[config.mk]
export PLATFORM = ihp-sg13g2
export DESIGN_NAME = dma_port_arbiter
export DESIGN_NICKNAME = d
export VERILOG_FILES = /design/src/rtl/dma_port_arbiter.sv
export SDC_FILE = /design/constraint.sdc
export NUM_CORES = 1
export LEC_CHECK = 0
export BUFFER_PORTS_ARGS = -buffer_cell sg13g2_buf_4
export CAP_MARGIN = 25
export CORE_MARGIN = 24
export CORE_UTILIZATION = 35
export CTS_CLUSTER_DIAMETER = 200
export DETAILED_ROUTE_END_ITERATION = 10
export GPL_ROUTABILITY_DRIVEN = 0
export PLACE_DENSITY = 0.89
export SLEW_MARGIN = 20
export SYNTH_ARGS = -nofsm -noshare
export SYNTH_HDL_FRONTEND = slang
export SYNTH_SLANG_ARGS = --single-unit
[constraint.sdc]
create_clock -name clk -period 0.8 [get_ports clk]
set_input_delay 0.04 -clock clk [delete_from_list [all_inputs] [get_ports clk]]
set_output_delay 0.04 -clock clk [all_outputs]
set_load 0.01 [all_outputs]
[src/rtl/dma_port_arbiter.sv]
// dma_port_arbiter: registered round-robin owner of the single DMA port.
// Requesters: 0 = block load, 1 = prev-data load, 2 = write-back.
// A grant is locked until the owner drops req, so bursts are never interleaved.
// Optional macro ARB_BURST_LIMIT_EN caps a tenure at MAX_BURST granted cycles
// whenever another requester is waiting.
module dma_port_arbiter #(
  parameter int NUM_REQ   = 3,
  parameter int ADDR_W    = 16,
  parameter int DATA_W    = 16,
  parameter int MAX_BURST = 8,
  localparam int OWN_W    = (NUM_REQ > 1) ? $clog2(NUM_REQ) : 1
) (
  input  logic                      clk,
  input  logic                      reset,
  input  logic [NUM_REQ-1:0]        req,
  input  logic [NUM_REQ-1:0]        req_rw,
  input  logic [NUM_REQ*ADDR_W-1:0] req_addr,
  input  logic [NUM_REQ*DATA_W-1:0] req_wdata,
  output logic [NUM_REQ-1:0]        gnt,
  output logic                      dmaEnable,
  output logic                      rw,
  output logic [ADDR_W-1:0]         address,
  output logic [DATA_W-1:0]         inputData,
  output logic [OWN_W-1:0]          owner,
  output logic                      busy
);

  typedef enum logic {IDLE, GRANT} state_t;

  state_t             state, state_next;
  logic [NUM_REQ-1:0] gnt_next;
  logic [OWN_W-1:0]   owner_next;
  logic               busy_next;
  logic [OWN_W-1:0]   last, last_next;
  logic [OWN_W-1:0]   sel;
  logic [OWN_W-1:0]   cand;
  logic               found;
  logic               release_now;
  int                 idx;

`ifdef ARB_BURST_LIMIT_EN
  localparam int             CNT_W   = $clog2(MAX_BURST + 1);
  localparam logic [CNT_W-1:0] CNT_MAX = CNT_W'(MAX_BURST);
  logic [CNT_W-1:0] cnt, cnt_next;
  logic             others_pending;
`endif

  // Round-robin pick: first pending requester after the last grantee
  always_comb begin
    found = 1'b0;
    sel   = '0;
    idx   = 0;
    cand  = '0;
    for (int i = 1; i <= NUM_REQ; i++) begin
      idx  = (int'(last) + i) % NUM_REQ;
      cand = OWN_W'(idx);
      if (!found && req[cand]) begin
        found = 1'b1;
        sel   = cand;
      end
    end
  end

  // Next-state logic: acquire from IDLE, hold in GRANT until the owner lets go
  always_comb begin
    state_next  = state;
    gnt_next    = gnt;
    owner_next  = owner;
    busy_next   = busy;
    last_next   = last;
    release_now = 1'b0;
`ifdef ARB_BURST_LIMIT_EN
    cnt_next       = cnt;
    others_pending = |(req & ~gnt);
`endif
    case (state)
      IDLE: begin
        if (found) begin
          state_next    = GRANT;
          gnt_next      = '0;
          gnt_next[sel] = 1'b1;
          owner_next    = sel;
          busy_next     = 1'b1;
          last_next     = sel;
`ifdef ARB_BURST_LIMIT_EN
          cnt_next      = CNT_W'(1);
`endif
        end
      end
      GRANT: begin
        if (!req[owner]) begin
          release_now = 1'b1;
        end
`ifdef ARB_BURST_LIMIT_EN
        else if (cnt == CNT_MAX && others_pending) begin
          release_now = 1'b1;
        end
        else if (cnt != CNT_MAX) begin
          cnt_next = cnt + 1'b1;
        end
`endif
        if (release_now) begin
          state_next = IDLE;
          gnt_next   = '0;
          busy_next  = 1'b0;
        end
      end
      default: begin
        state_next = IDLE;
        gnt_next   = '0;
        busy_next  = 1'b0;
      end
    endcase
  end

  // State and grant registers; reset leaves requester 0 first in line
  always_ff @(posedge clk) begin
    if (reset) begin
      state <= IDLE;
      gnt   <= '0;
      owner <= '0;
      busy  <= 1'b0;
      last  <= OWN_W'(NUM_REQ - 1);
`ifdef ARB_BURST_LIMIT_EN
      cnt   <= '0;
`endif
    end else begin
      state <= state_next;
      gnt   <= gnt_next;
      owner <= owner_next;
      busy  <= busy_next;
      last  <= last_next;
`ifdef ARB_BURST_LIMIT_EN
      cnt   <= cnt_next;
`endif
    end
  end

  // DMA side follows the owner live so it can step address/data every cycle
  always_comb begin
    dmaEnable = 1'b0;
    rw        = 1'b0;
    address   = '0;
    inputData = '0;
    if (state == GRANT && !reset) begin
      dmaEnable = req[owner];
      rw        = req_rw[owner];
      address   = req_addr[int'(owner)*ADDR_W +: ADDR_W];
      inputData = req_wdata[int'(owner)*DATA_W +: DATA_W];
    end
  end

  a_gnt_onehot0 : assert property (@(posedge clk) disable iff (reset) $onehot0(gnt));
  a_burst_cfg   : assert property (@(posedge clk) MAX_BURST >= 1);

endmodule
=== After elaboration in Yosys (flattened, before gate mapping) ===
Cells that the tools add are included.

* Muxes and demuxes: 33
* Eq/ne operators: 2
* Div/mod/pow operators: 3
* $lt $le $gt $ge: 6
* $add $sub $neg: 3
* Shifts and indexed selects: 2
* Reductions and logical operators: 9
* Bitwise gates (word level): 1

{| class="wikitable"
|+ Operators with widths
! kind !! count
|-
| remainder unit 32 x 3 -> 32 bit, second input constant || 3
|-
| indexed part select 48 x 7 -> 16 bit || 2
|-
| two-way mux 16 bit || 2
|-
| two-way mux 1 bit || 17
|-
| less-than comparator 2 x 3 -> 1 bit, second input constant || 5
|-
| binary-select mux 1 bit (select 2 bit) || 5
|-
| adder 2 x 2 -> 3 bit, second input constant || 2
|-
| two-way mux 2 bit || 3
|-
| two-way mux 3 bit || 2
|-
| one-hot mux 3 bit (2 select lines) || 1
|-
| logical AND 1 bit || 4
|-
| one-hot mux 1 bit (2 select lines) || 2
|-
| AND reduction 2 bit || 2
|-
| adder 2 x 1 -> 3 bit, second input constant || 1
|-
| zero test 1 bit || 3
|-
| demux 1 bit (select 2 bit) || 1
|-
| greater-or-equal comparator 2 x 1 -> 1 bit, second input constant || 1
|-
| inequality test 2 x 1 -> 1 bit, second input constant || 1
|-
| inequality test 2 bit, second input constant || 1
|-
| NOT 1 bit || 1
|}

* Logic and storage cells: 64
* Output and inout port bits: 40
* Input bits: 104
* Register bits after elaboration: 9

=== Longest topological paths before layout ===
Gate-level depths: netlist of the first run.

* Depth after elaboration: 17
* Mapped depth: 6
* Mapped depth without buffers: 4

=== Worst setup path after synthesis of the first run ===
Ideal clock, no wire load.

* Path kind: flip-flop to flip-flop
* Start: register owner[1]
* End: register gnt[2]
* Stages on the path, launching flop included: 6
* Clock period less this slack: 0.915 ns
* Arrival time: 0.787 ns
* Path slack: -0.115 ns
* Cell sequence: dfrbpq_1 > buf_8 > mux2_1 > a221oi_1 > nand2b_1 > a21oi_1

* Cells in the longest elaborated chain, start to end: 6

{| class="wikitable"
|+ Ends and longest elaborated chain
! what !! line !! source
|-
| from (decl) || 24 || <nowiki>output logic [OWN_W-1:0] owner,</nowiki>
|-
| from (signal assigned) || 130 || <nowiki>owner <= owner_next;</nowiki>
|-
| binary-select mux 1 bit (select 2 bit) || 91 || <nowiki>if (!req[owner]) begin</nowiki>
|-
| two-way mux 1 bit (implied by the code) || 91 ||
|-
| two-way mux 1 bit || 91 ||
|-
| two-way mux 1 bit || 76 || <nowiki>case (state)</nowiki>
|-
| inequality test 2 x 1 -> 1 bit (no source line) || n/a ||
|-
| AND reduction 2 bit (no source line) || n/a ||
|-
| to (signal assigned) || 129 || <nowiki>gnt <= gnt_next;</nowiki>
|-
| to (decl) || 19 || <nowiki>output logic [NUM_REQ-1:0] gnt,</nowiki>
|}

No other way between the ends. The select of a mux whose other input is x is not followed.
A chain may end at the register's enable or synchronous reset.

=== Worst setup path after layout of the first run ===
* Start: register owner[1]
* End: output address[13]

* Cells in the longest elaborated chain, start to end: 2

{| class="wikitable"
|+ Ends and longest elaborated chain
! what !! line !! source
|-
| indexed part select 48 x 7 -> 16 bit || 148 || <nowiki>address = req_addr[int'(owner)*ADDR_W +: ADDR_W];</nowiki>
|-
| two-way mux 16 bit || 145 || <nowiki>if (state == GRANT && !reset) begin</nowiki>
|-
| to (decl) || 22 || <nowiki>output logic [ADDR_W-1:0] address,</nowiki>
|}

No other way between the ends.

==> results of run 1 <==
==> where the power goes <==
group,internal [mW],switching [mW]
logic,0.680,0.405
registers,0.577,0.0190
clock network,0.151,0.0916
==> cell families after synthesis <==
family          share of synthesized area, %
buf+inv                                7.443
flops                                  18.27
compound gates                         23.79
other cells                           0.3383
mux                                    28.76
simple gates                           21.40
==> area by class of cell <==
type / count / area (sq um) / share of cell area, %
multi-input cells: 140 / 1651 / 32.80
tie cells: 8 / 58.06 / 1.154
flip-flops and latches: 8 / 395.5 / 7.859
clock buffers: 4 / 50.80 / 1.009
inverters: 1 / 7.258 / 0.1442
repair buffers: 187 / 2870 / 57.03
==> layer usage <==
metal	track usage [%]	vias to the layer above	part of all wire, %
Metal1	-	976	-
Metal2	24.87	974	57
Metal4	0	0	4.1
Metal5	0	-	0
Metal3	13.04	78	39
==> what timing repair did <==
action | CTS | global route
pin swaps | 23 | 19
gates resized for setup | 27 | 23
hold buffers | 0 | 0
endpoints found under the setup margin | 41 | 42
setup buffers | 5 | 3
==> sequential cells by signal, summed over array words and instances, names as in the netlist <==
| signal | flops |
|---|---|
| gnt | 3 |
| busy | 1 |
| owner | 2 |
| last | 1 |
| state | 1 |
==> final timing paths <==
path / from / to / cells after the start / slack [ps]
worst max-delay path: owner[1] / address[13] / 6 / -310
worst min-delay path: req[0] / gnt[0] / 4 / 150
worst max register to register: owner[1] / busy / 6 / -240
worst min register to register: gnt[0] / gnt[0] / 2 / 320
==> through the flow <==
stage | cells | hold slack (ps) | area, sq um | utilization (%) | setup slack (ps)
4_1_cts | 346 | 148.7 | 4857 | 82.12 | -198.5
6_report | 348 | 149.9 | 5033 | 85.09 | -308.7
3_5_place_dp | 337 | 287.8 | 4549 | 76.90 | -105.1
2_1_floorplan | 174 | 92.68 | 2201 | - | -97.96
3_3_place_gp | 337 | 284.1 | 4549 | 76.90 | -78.94
5_1_grt | 348 | 159.2 | 5033 | 85.09 | -356.0
==> worst max-delay path, stage by stage (launching register included) <==
cell      delay, ps
dfrbpq_2        240
buf_8           110
buf_16           70
mux2_1          170
a22oi_1         150
nor2_1           70
buf_4            80
==> placed cells by master (no fill, tap or decap), drive strengths merged, types with 2 or more instances in the layout <==
master	count
buf	191
nor2	37
mux2	34
a22oi	34
tiehi	8
a21oi	8
dfrbpq	8
nand2b	7
o21ai	6
nor2b	5
nor3	3
nand3b	2
and2	2
==> summary.md, run 1 <==
| Metric | Value |
|---|---|
| Outcome | `complete, but fails checks` |
| Failing checks | `negative setup slack` |
| Unrepaired setup endpoints after global routing | `yes` |
| PwrDens | `382.1 nW/um^2` |
| Die width | `126.3 um` |
| Nets | `453` |
| Setup violations, final | `42` |
| Post-route ant nets | `0` |
| Reg clk slew, reported paths | `40 ps` |
| Max Slew Vio Count | `0` |
| Max Root-Sink Buffers | `2` |
| Final HPWL DP | `9.199 mm` |
| H-tree levels | `1` |
| Chip height | `126.3 um` |
| Die Area | `15950 sq um` |
| GRT Util Overall | `9.116%` |
| Clock buffer count from CTS | `3` |
| Mapped Cells | `167` |
| CP Max Fanout | `5` |
| Top post-synthesis cells by count | `nor2_1 (37), a22oi_1 (34), mux2_1 (34)` |
| Initial antenna violation count | `0` |
| Final period utilization | `138.6%` |
| Vias | `2028` |
| #FFs+latches synth | `8` |
| Layout area overhead | `134.5%` |
| Global-route wire length before repair | `15.71 mm` |
| Max-fanout violation count | `0` |
| Port Buffers | `143` |
| Pleak | `129.9 nW` |
| Max frequency | `901.9 MHz` |
| Core ar. | `5915 sq um` |
| Yosys top cell by area | `mux2_1` |
| Worst Setup Start Kind | `flip-flop` |
| WL Metal3 | `4.818 mm` |
| Tmin final | `1109 ps` |
| # rows | `20` |
| Worst vdd ir | `0.008807 V` |
| Skew-Pair Late Insertion Delay | `160 ps` |
| Clock Skew | `3.949 ps` |
| Top post-synthesis cells by area | `mux2_1 (29%), dfrbpq_1 (18%), a22oi_1 (17%)` |
| Most used DFF post-synth | `dfrbpq_1` |
| Syn_area_per_cell | `12.85 sq um` |
| Detail Route Metal4 WL | `501 um` |
| # DRC | `0` |
| Root Buffer | `buf_4` |
| Total I/O pin count | `144` |
| DRT iter0 DRCs | `142` |
| Ant. Diodes | `0` |
| Final hold violation count | `0` |
| Worst slew margin | `88.61%` |
| Largest net degree at the start of global routing | `9` |
| Pre-antenna DRT Iters | `4` |
| Count leader, synth | `nor2_1` |
| Clk sinks | `8` |
| Total routed wirelength | `12.34 mm` |
| Share of layout cells above drive strength 1 | `56.03%` |
| Total grt overflow | `0` |
| Synth warn | `1` |
| Post-Syn Area | `2146 sq um` |
| Worst Max-Slew Pin Slew | `285.7 ps` |
| Synth cell types | `18` |
| Wire per inst | `35.46 um` |
| Maxcap violations | `0` |
| TAP cells | `0` |
| CTS tree | `built` |
| Setup slack after layout | `-308.7 ps` |
| Initial Utilization | `36.29%` |
| Worst setup path category | `reg2out` |
| Synth top area share | `28.76%` |
| Routed vias/inst | `5.828` |
| Power Total | `1.923 mW` |
| Worst setup EP type | `output port` |
| Sequential area share after synthesis | `18.27%` |
| Setup_tns | `-8922 ps` |
| Hold WC Path Type | `in2reg` |
| Metal2 wire length | `7.022 mm` |
| Fillers | `194` |
| CP required | `760 ps` |
| Vias in the first global route | `1957` |
| Worst EP arrival | `1070 ps` |
Power figures use the tool's default switching activity.
==> run 2: changes to the inputs <==
- SKIP_CTS_REPAIR_TIMING: not set -> 1
==> run 2 against run 1 <==
The flow still finishes with violations (negative setup slack); worst hold slack gained 2.0 ps; combinational power is essentially flat; clock skew is essentially flat; critical endpoint is now inputData[9]; largest power group unchanged.
==> summary.md, run 2 (synthesis gave the netlist of run 1 again) <==
| Metric | Value |
|---|---|
| Max Slew Vio Count | `0` |
| # DRC | `0` |
| Vias | `2030` |
| Final HPWL DP | `9.199 mm` |
| Global-route wire length before repair | `14.24 mm` |
| Initial Utilization | `36.29%` |
| Skew-Pair Late Insertion Delay | `160 ps` |
| Chip height | `126.3 um` |
| CTS tree | `built` |
| Setup slack after layout | `-312.6 ps` |
| Core ar. | `5915 sq um` |
| Routed vias/inst | `5.901` |
| Hold path endpoint | `gnt[0]` |
| Port Buffers | `143` |
| Total grt overflow | `0` |
| Die Area | `15950 sq um` |
| Largest net degree at the start of global routing | `9` |
| Nets | `449` |
| Failing checks | `negative setup slack` |
| Hold Crit Depth | `4` |
| Reg clk slew, reported paths | `40 ps` |
| Worst EP arrival | `1070 ps` |
| Hold_ws | `151.9 ps` |
| Max frequency | `898.8 MHz` |
| CP required | `760 ps` |
| Commonest non-fill, non-tap cell in the layout | `buf_4` |
| Final hold violation count | `0` |
| Clk sinks | `8` |
| Worst R2R Start | `owner[1]` |
| Most flops, register | `gnt` |
| Maxcap violations | `0` |
| Final period utilization | `139.1%` |
| Layout area overhead | `130.8%` |
| Worst setup path category | `reg2out` |
| Finished Core Util | `83.74%` |
| Initial antenna violation count | `0` |
| Worst vdd ir | `0.004881 V` |
| Wire per inst | `34.76 um` |
| Worst slew margin | `88.49%` |
| Post-route ant nets | `0` |
| Final Non-Filler Cells | `344` |
| Hold_sp | `req[0]` |
| PwrDens | `382.7 nW/um^2` |
| Reg-to-reg slack, setup | `-220 ps` |
| Die width | `126.3 um` |
| DRT iter0 DRCs | `182` |
| Ant. Diodes | `0` |
| Max Root-Sink Buffers | `2` |
| R2R cell count | `4` |
| Worst Max-Slew Pin Slew | `288.5 ps` |
| H-tree levels | `1` |
| Worst setup EP type | `output port` |
| GRT Util Overall | `8.277%` |
| Largest regs | `gnt x3, owner x2` |
| Tmin final | `1113 ps` |
| Outcome | `complete, but fails checks` |
| Fillers | `210` |
| Clock buffer count from CTS | `3` |
| Max-fanout violation count | `0` |
| R2R Path End | `gnt[1]` |
| Clock Skew | `4.095 ps` |
| Pre-antenna DRT Iters | `4` |
| Root Buffer | `buf_4` |
| CP Max Fanout | `8` |
| Most frequent cells in the layout | `buf_4 (152), mux2_1 (34), a22oi_1 (34), nor2_1 (31)` |
| Share of layout cells above drive strength 1 | `54.94%` |
| # rows | `20` |
| Vias in the first global route | `1831` |
| Cells after DPL | `337` |
| Unrepaired setup endpoints after global routing | `yes` |
| Largest register FFs | `3` |
| Setup violations, final | `41` |
| Worst Setup Start Kind | `flip-flop` |
| Pleak | `130.2 nW` |
| TAP cells | `0` |
| Total I/O pin count | `144` |
| Hold WC Path Type | `in2reg` |
| Total routed wirelength | `11.96 mm` |
[run 2: cell count changes in the layout (fill, tap and decap cells not counted), sizes merged]
| cell | change |
|---|---|
| buf | -4 |
[run 2: stage by stage]
step	setup TNS [ps]	instance area (sq um)	setup WS, ps	power, mW
global placement	-1883	4549	-78.94	1.489
CTS	-8967	4600	-277.9	1.756
finish	-9055	4953	-312.6	1.896
detailed placement	-2349	4549	-105.1	1.509
floorplan	-274.9	2201	-97.96	0.9463
global route	-11680	4953	-369.4	1.979
[run 2: area by class of cell]
type / instances / area (sq um) / share of cell area [%]
timing repair buffer: 183 / 2796 / 56.45
sequential: 8 / 395.5 / 7.985
clock buffer: 4 / 50.80 / 1.026
tie: 8 / 58.06 / 1.172
inverter: 1 / 7.258 / 0.1465
multi-input combinational: 140 / 1646 / 33.22
[run 2: per-layer routing]
layer | GRT usage (%) | up-vias | part of all wire [%] | wire length (um)
Metal5 | 0 | - | 0 | 0
Metal4 | 0 | 0 | 5.5 | 661
Metal1 | - | 967 | - | -
Metal3 | 12.00 | 77 | 39 | 4609
Metal2 | 22.37 | 986 | 56 | 6686
[run 2: power by group]
group          internal (mW)  total (mW)  switching, mW
Clock                  0.151       0.244         0.0927
Combinational          0.668        1.06          0.389
Sequential             0.576       0.595         0.0187
[run 2: worst max-delay path by stage]
stage / to / start / cells past startpoint
CTS: inputData[4] / owner[1] / 6
global placement: gnt[0] / owner[1] / 4
global route: inputData[9] / owner[1] / 6
detailed placement: gnt[1] / owner[1] / 4
floorplan: gnt[2] / owner[1] / 5
finish: inputData[9] / owner[1] / 6
[run 2: worst max-delay path, stage by stage, from the launching register on]
cell and delay (ps):
dfrbpq_2 230, nor2b_2 120, buf_2 130, buf_8 90, a22oi_1 100, nor2_1 110
buf_4 130
==> run 3: changes to the inputs <==
- CELL_PAD_IN_SITES_DETAIL_PLACEMENT: not set -> 0
- CELL_PAD_IN_SITES_GLOBAL_PLACEMENT: not set -> 1
- CORE_UTILIZATION: 35 -> 23
==> run 3 against run 2 <==
The flow still finishes with violations (negative setup slack); global-route usage down 1.8 points; cell area unchanged; die area up 31%; sequential power about the same; clock power down 4%; utilization down 27 points; critical endpoint is now inputData[7]; highest routed layer unchanged.
==> summary.md, run 3 (synthesis gave the netlist of run 1 again) <==
| Metric | Value |
|---|---|
| Fillers | `497` |
| Metal4 Track Usage GR | `0%` |
| Hold WC Path Type | `in2reg` |
| Worst vdd ir | `0.005435 V` |
| Die Area | `20910 sq um` |
| Metal2 usage | `15.40%` |
| Most flops, register | `gnt` |
| Nets | `458` |
| Hold Crit Depth | `4` |
| Wire per inst | `29.97 um` |
| # rows | `24` |
| Final hold violation count | `0` |
| Largest register FFs | `3` |
| Sw Ratio | `24.85%` |
| Worst setup path category | `reg2out` |
| Outcome | `complete, but fails checks` |
| PwrDens | `372.8 nW/um^2` |
| Core ar. | `8753 sq um` |
| Clock share of power | `12.7%` |
| Clk sinks | `8` |
| Largest regs | `gnt x3, owner x2` |
| Worst EP arrival | `980 ps` |
| Worst setup EP type | `output port` |
| Post-route ant nets | `0` |
| Initial Utilization | `24.52%` |
| Clock Skew | `4.298 ps` |
| TAP cells | `0` |
| Layout area overhead | `130.8%` |
| Logic pwr share | `55.1%` |
| Worst slew margin | `88.76%` |
| Clock buffer count from CTS | `3` |
| CTS tree | `built` |
| Routed vias/inst | `5.153` |
| Total routed wirelength | `10.55 mm` |
| Worst Max-Slew Pin Slew | `281.9 ps` |
| Setup slack after layout | `-224.4 ps` |
| NetSw | `458.8 uW` |
| GR Layer Usage Metal3 | `10.86%` |
| Pre-antenna DRT Iters | `4` |
| Maxcap violations | `0` |
| Post-DP Area | `4630 sq um` |
| Commonest non-fill, non-tap cell in the layout | `buf_4` |
| Ant. Diodes | `0` |
| Die width | `144.6 um` |
| Final period utilization | `128.1%` |
| Global-route wire length before repair | `15.08 mm` |
| Hold_ws | `156.4 ps` |
| Failing checks | `negative setup slack` |
| Post-route cell area | `4953 sq um` |
| Int Pwr | `1.388 mW` |
| Max frequency | `976.1 MHz` |
| Max-fanout violation count | `0` |
| Reg clk slew, reported paths | `40 ps` |
| CP Max Fanout | `8` |
| Share of layout cells above drive strength 1 | `53.13%` |
| Tmin final | `1024 ps` |
| GRT Util Overall | `6.444%` |
| Pleak | `295.3 nW` |
| # DRC | `0` |
| H-tree levels | `1` |
| Power Total | `1.847 mW` |
| Max Slew Vio Count | `0` |
| DRT iter0 DRCs | `101` |
| Total I/O pin count | `144` |
| Total grt overflow | `0` |
| Vias | `1814` |
| Most Crowded Layer GR | `Metal2` |
| Seq pwr share | `32.2%` |
| R2R cell count | `6` |
| Initial antenna violation count | `0` |
| Chip height | `144.6 um` |
| Root Buffer | `buf_4` |
| Max Root-Sink Buffers | `2` |
| Final HPWL DP | `9.425 mm` |
| Setup violations, final | `40` |
| Port Buffers | `143` |
| Worst Setup Start Kind | `flip-flop` |
| CP required | `760 ps` |
| Largest net degree at the start of global routing | `9` |
| Vias in the first global route | `1938` |
| Skew-Pair Late Insertion Delay | `170 ps` |
| Reg-to-reg slack, setup | `-120 ps` |
| Most frequent cells in the layout | `buf_4 (146), mux2_1 (34), a22oi_1 (34), nor2_1 (33), buf_1 (21)` |
| Unrepaired setup endpoints after global routing | `yes` |
==> run 3: cell types whose count changed in the layout (fill, tap and decap cells not counted), moves of 2 or more <==
| cell | delta |
|---|---|
| buf_1 | +7 |
| buf_4 | -6 |
| buf_2 | +5 |
| buf_8 | +4 |
| a21oi_1 | +2 |
| a21oi_2 | -2 |
| buf_16 | -2 |
| nor2_1 | +2 |
| nor2_2 | -2 |
==> run 3: through the flow <==
step / setup TNS [ps] / setup slack (ps) / std cells / util [%]
finish: -7240 / -224.4 / 352 / 56.59
global placement: -2341 / -86.29 / 341 / 52.90
detailed placement: -3349 / -123.4 / 341 / 52.90
CTS: -9897 / -314.0 / 344 / 53.40
floorplan: -274.9 / -97.96 / 174 / -
global route: -9584 / -272.9 / 352 / 56.59
==> run 3: final cells by class <==
| cell class | count | area [sq um] | share of cell area, % |
|---|---|---|---|
| tie cells | 8 | 58.06 | 1.172 |
| inverters | 1 | 5.443 | 0.1099 |
| clock buffers | 3 | 43.55 | 0.8791 |
| multi-input cells | 140 | 1633 | 32.97 |
| flip-flops and latches | 8 | 397.4 | 8.022 |
| repair buffers | 192 | 2816 | 56.85 |
==> run 3: power groups by stage <==
stage          clock network, mW  logic, mW  registers, mW
2_1_floorplan                  0      0.348          0.598
3_3_place_gp                   0      0.919          0.596
3_5_place_dp                   0      0.934          0.597
4_1_cts                    0.238      0.938          0.592
5_1_grt                    0.252       1.09          0.598
6_report                   0.234       1.02          0.595
==> run 3: critical path: stages (launching register included) <==
cell and delay (ps):
dfrbpq_2 210, buf_8 100, buf_16 80, mux2_1 140, a22oi_1 70, nor2_1 90
buf_4 120
==> run 3: path summary, 6_finish.rpt <==
check / start / end
setup / recovery: owner[1] / inputData[7]
hold / removal: req[1] / owner[0]
setup reg to reg: owner[1] / busy
hold reg to reg: gnt[1] / gnt[1]
==> run 3: metal layers <==
| metal | wire length (um) | share of wire [%] |
|---|---|---|
| Metal4 | 222 | 2.1 |
| Metal5 | 0 | 0 |
| Metal3 | 4931 | 47 |
| Metal2 | 5396 | 51 |
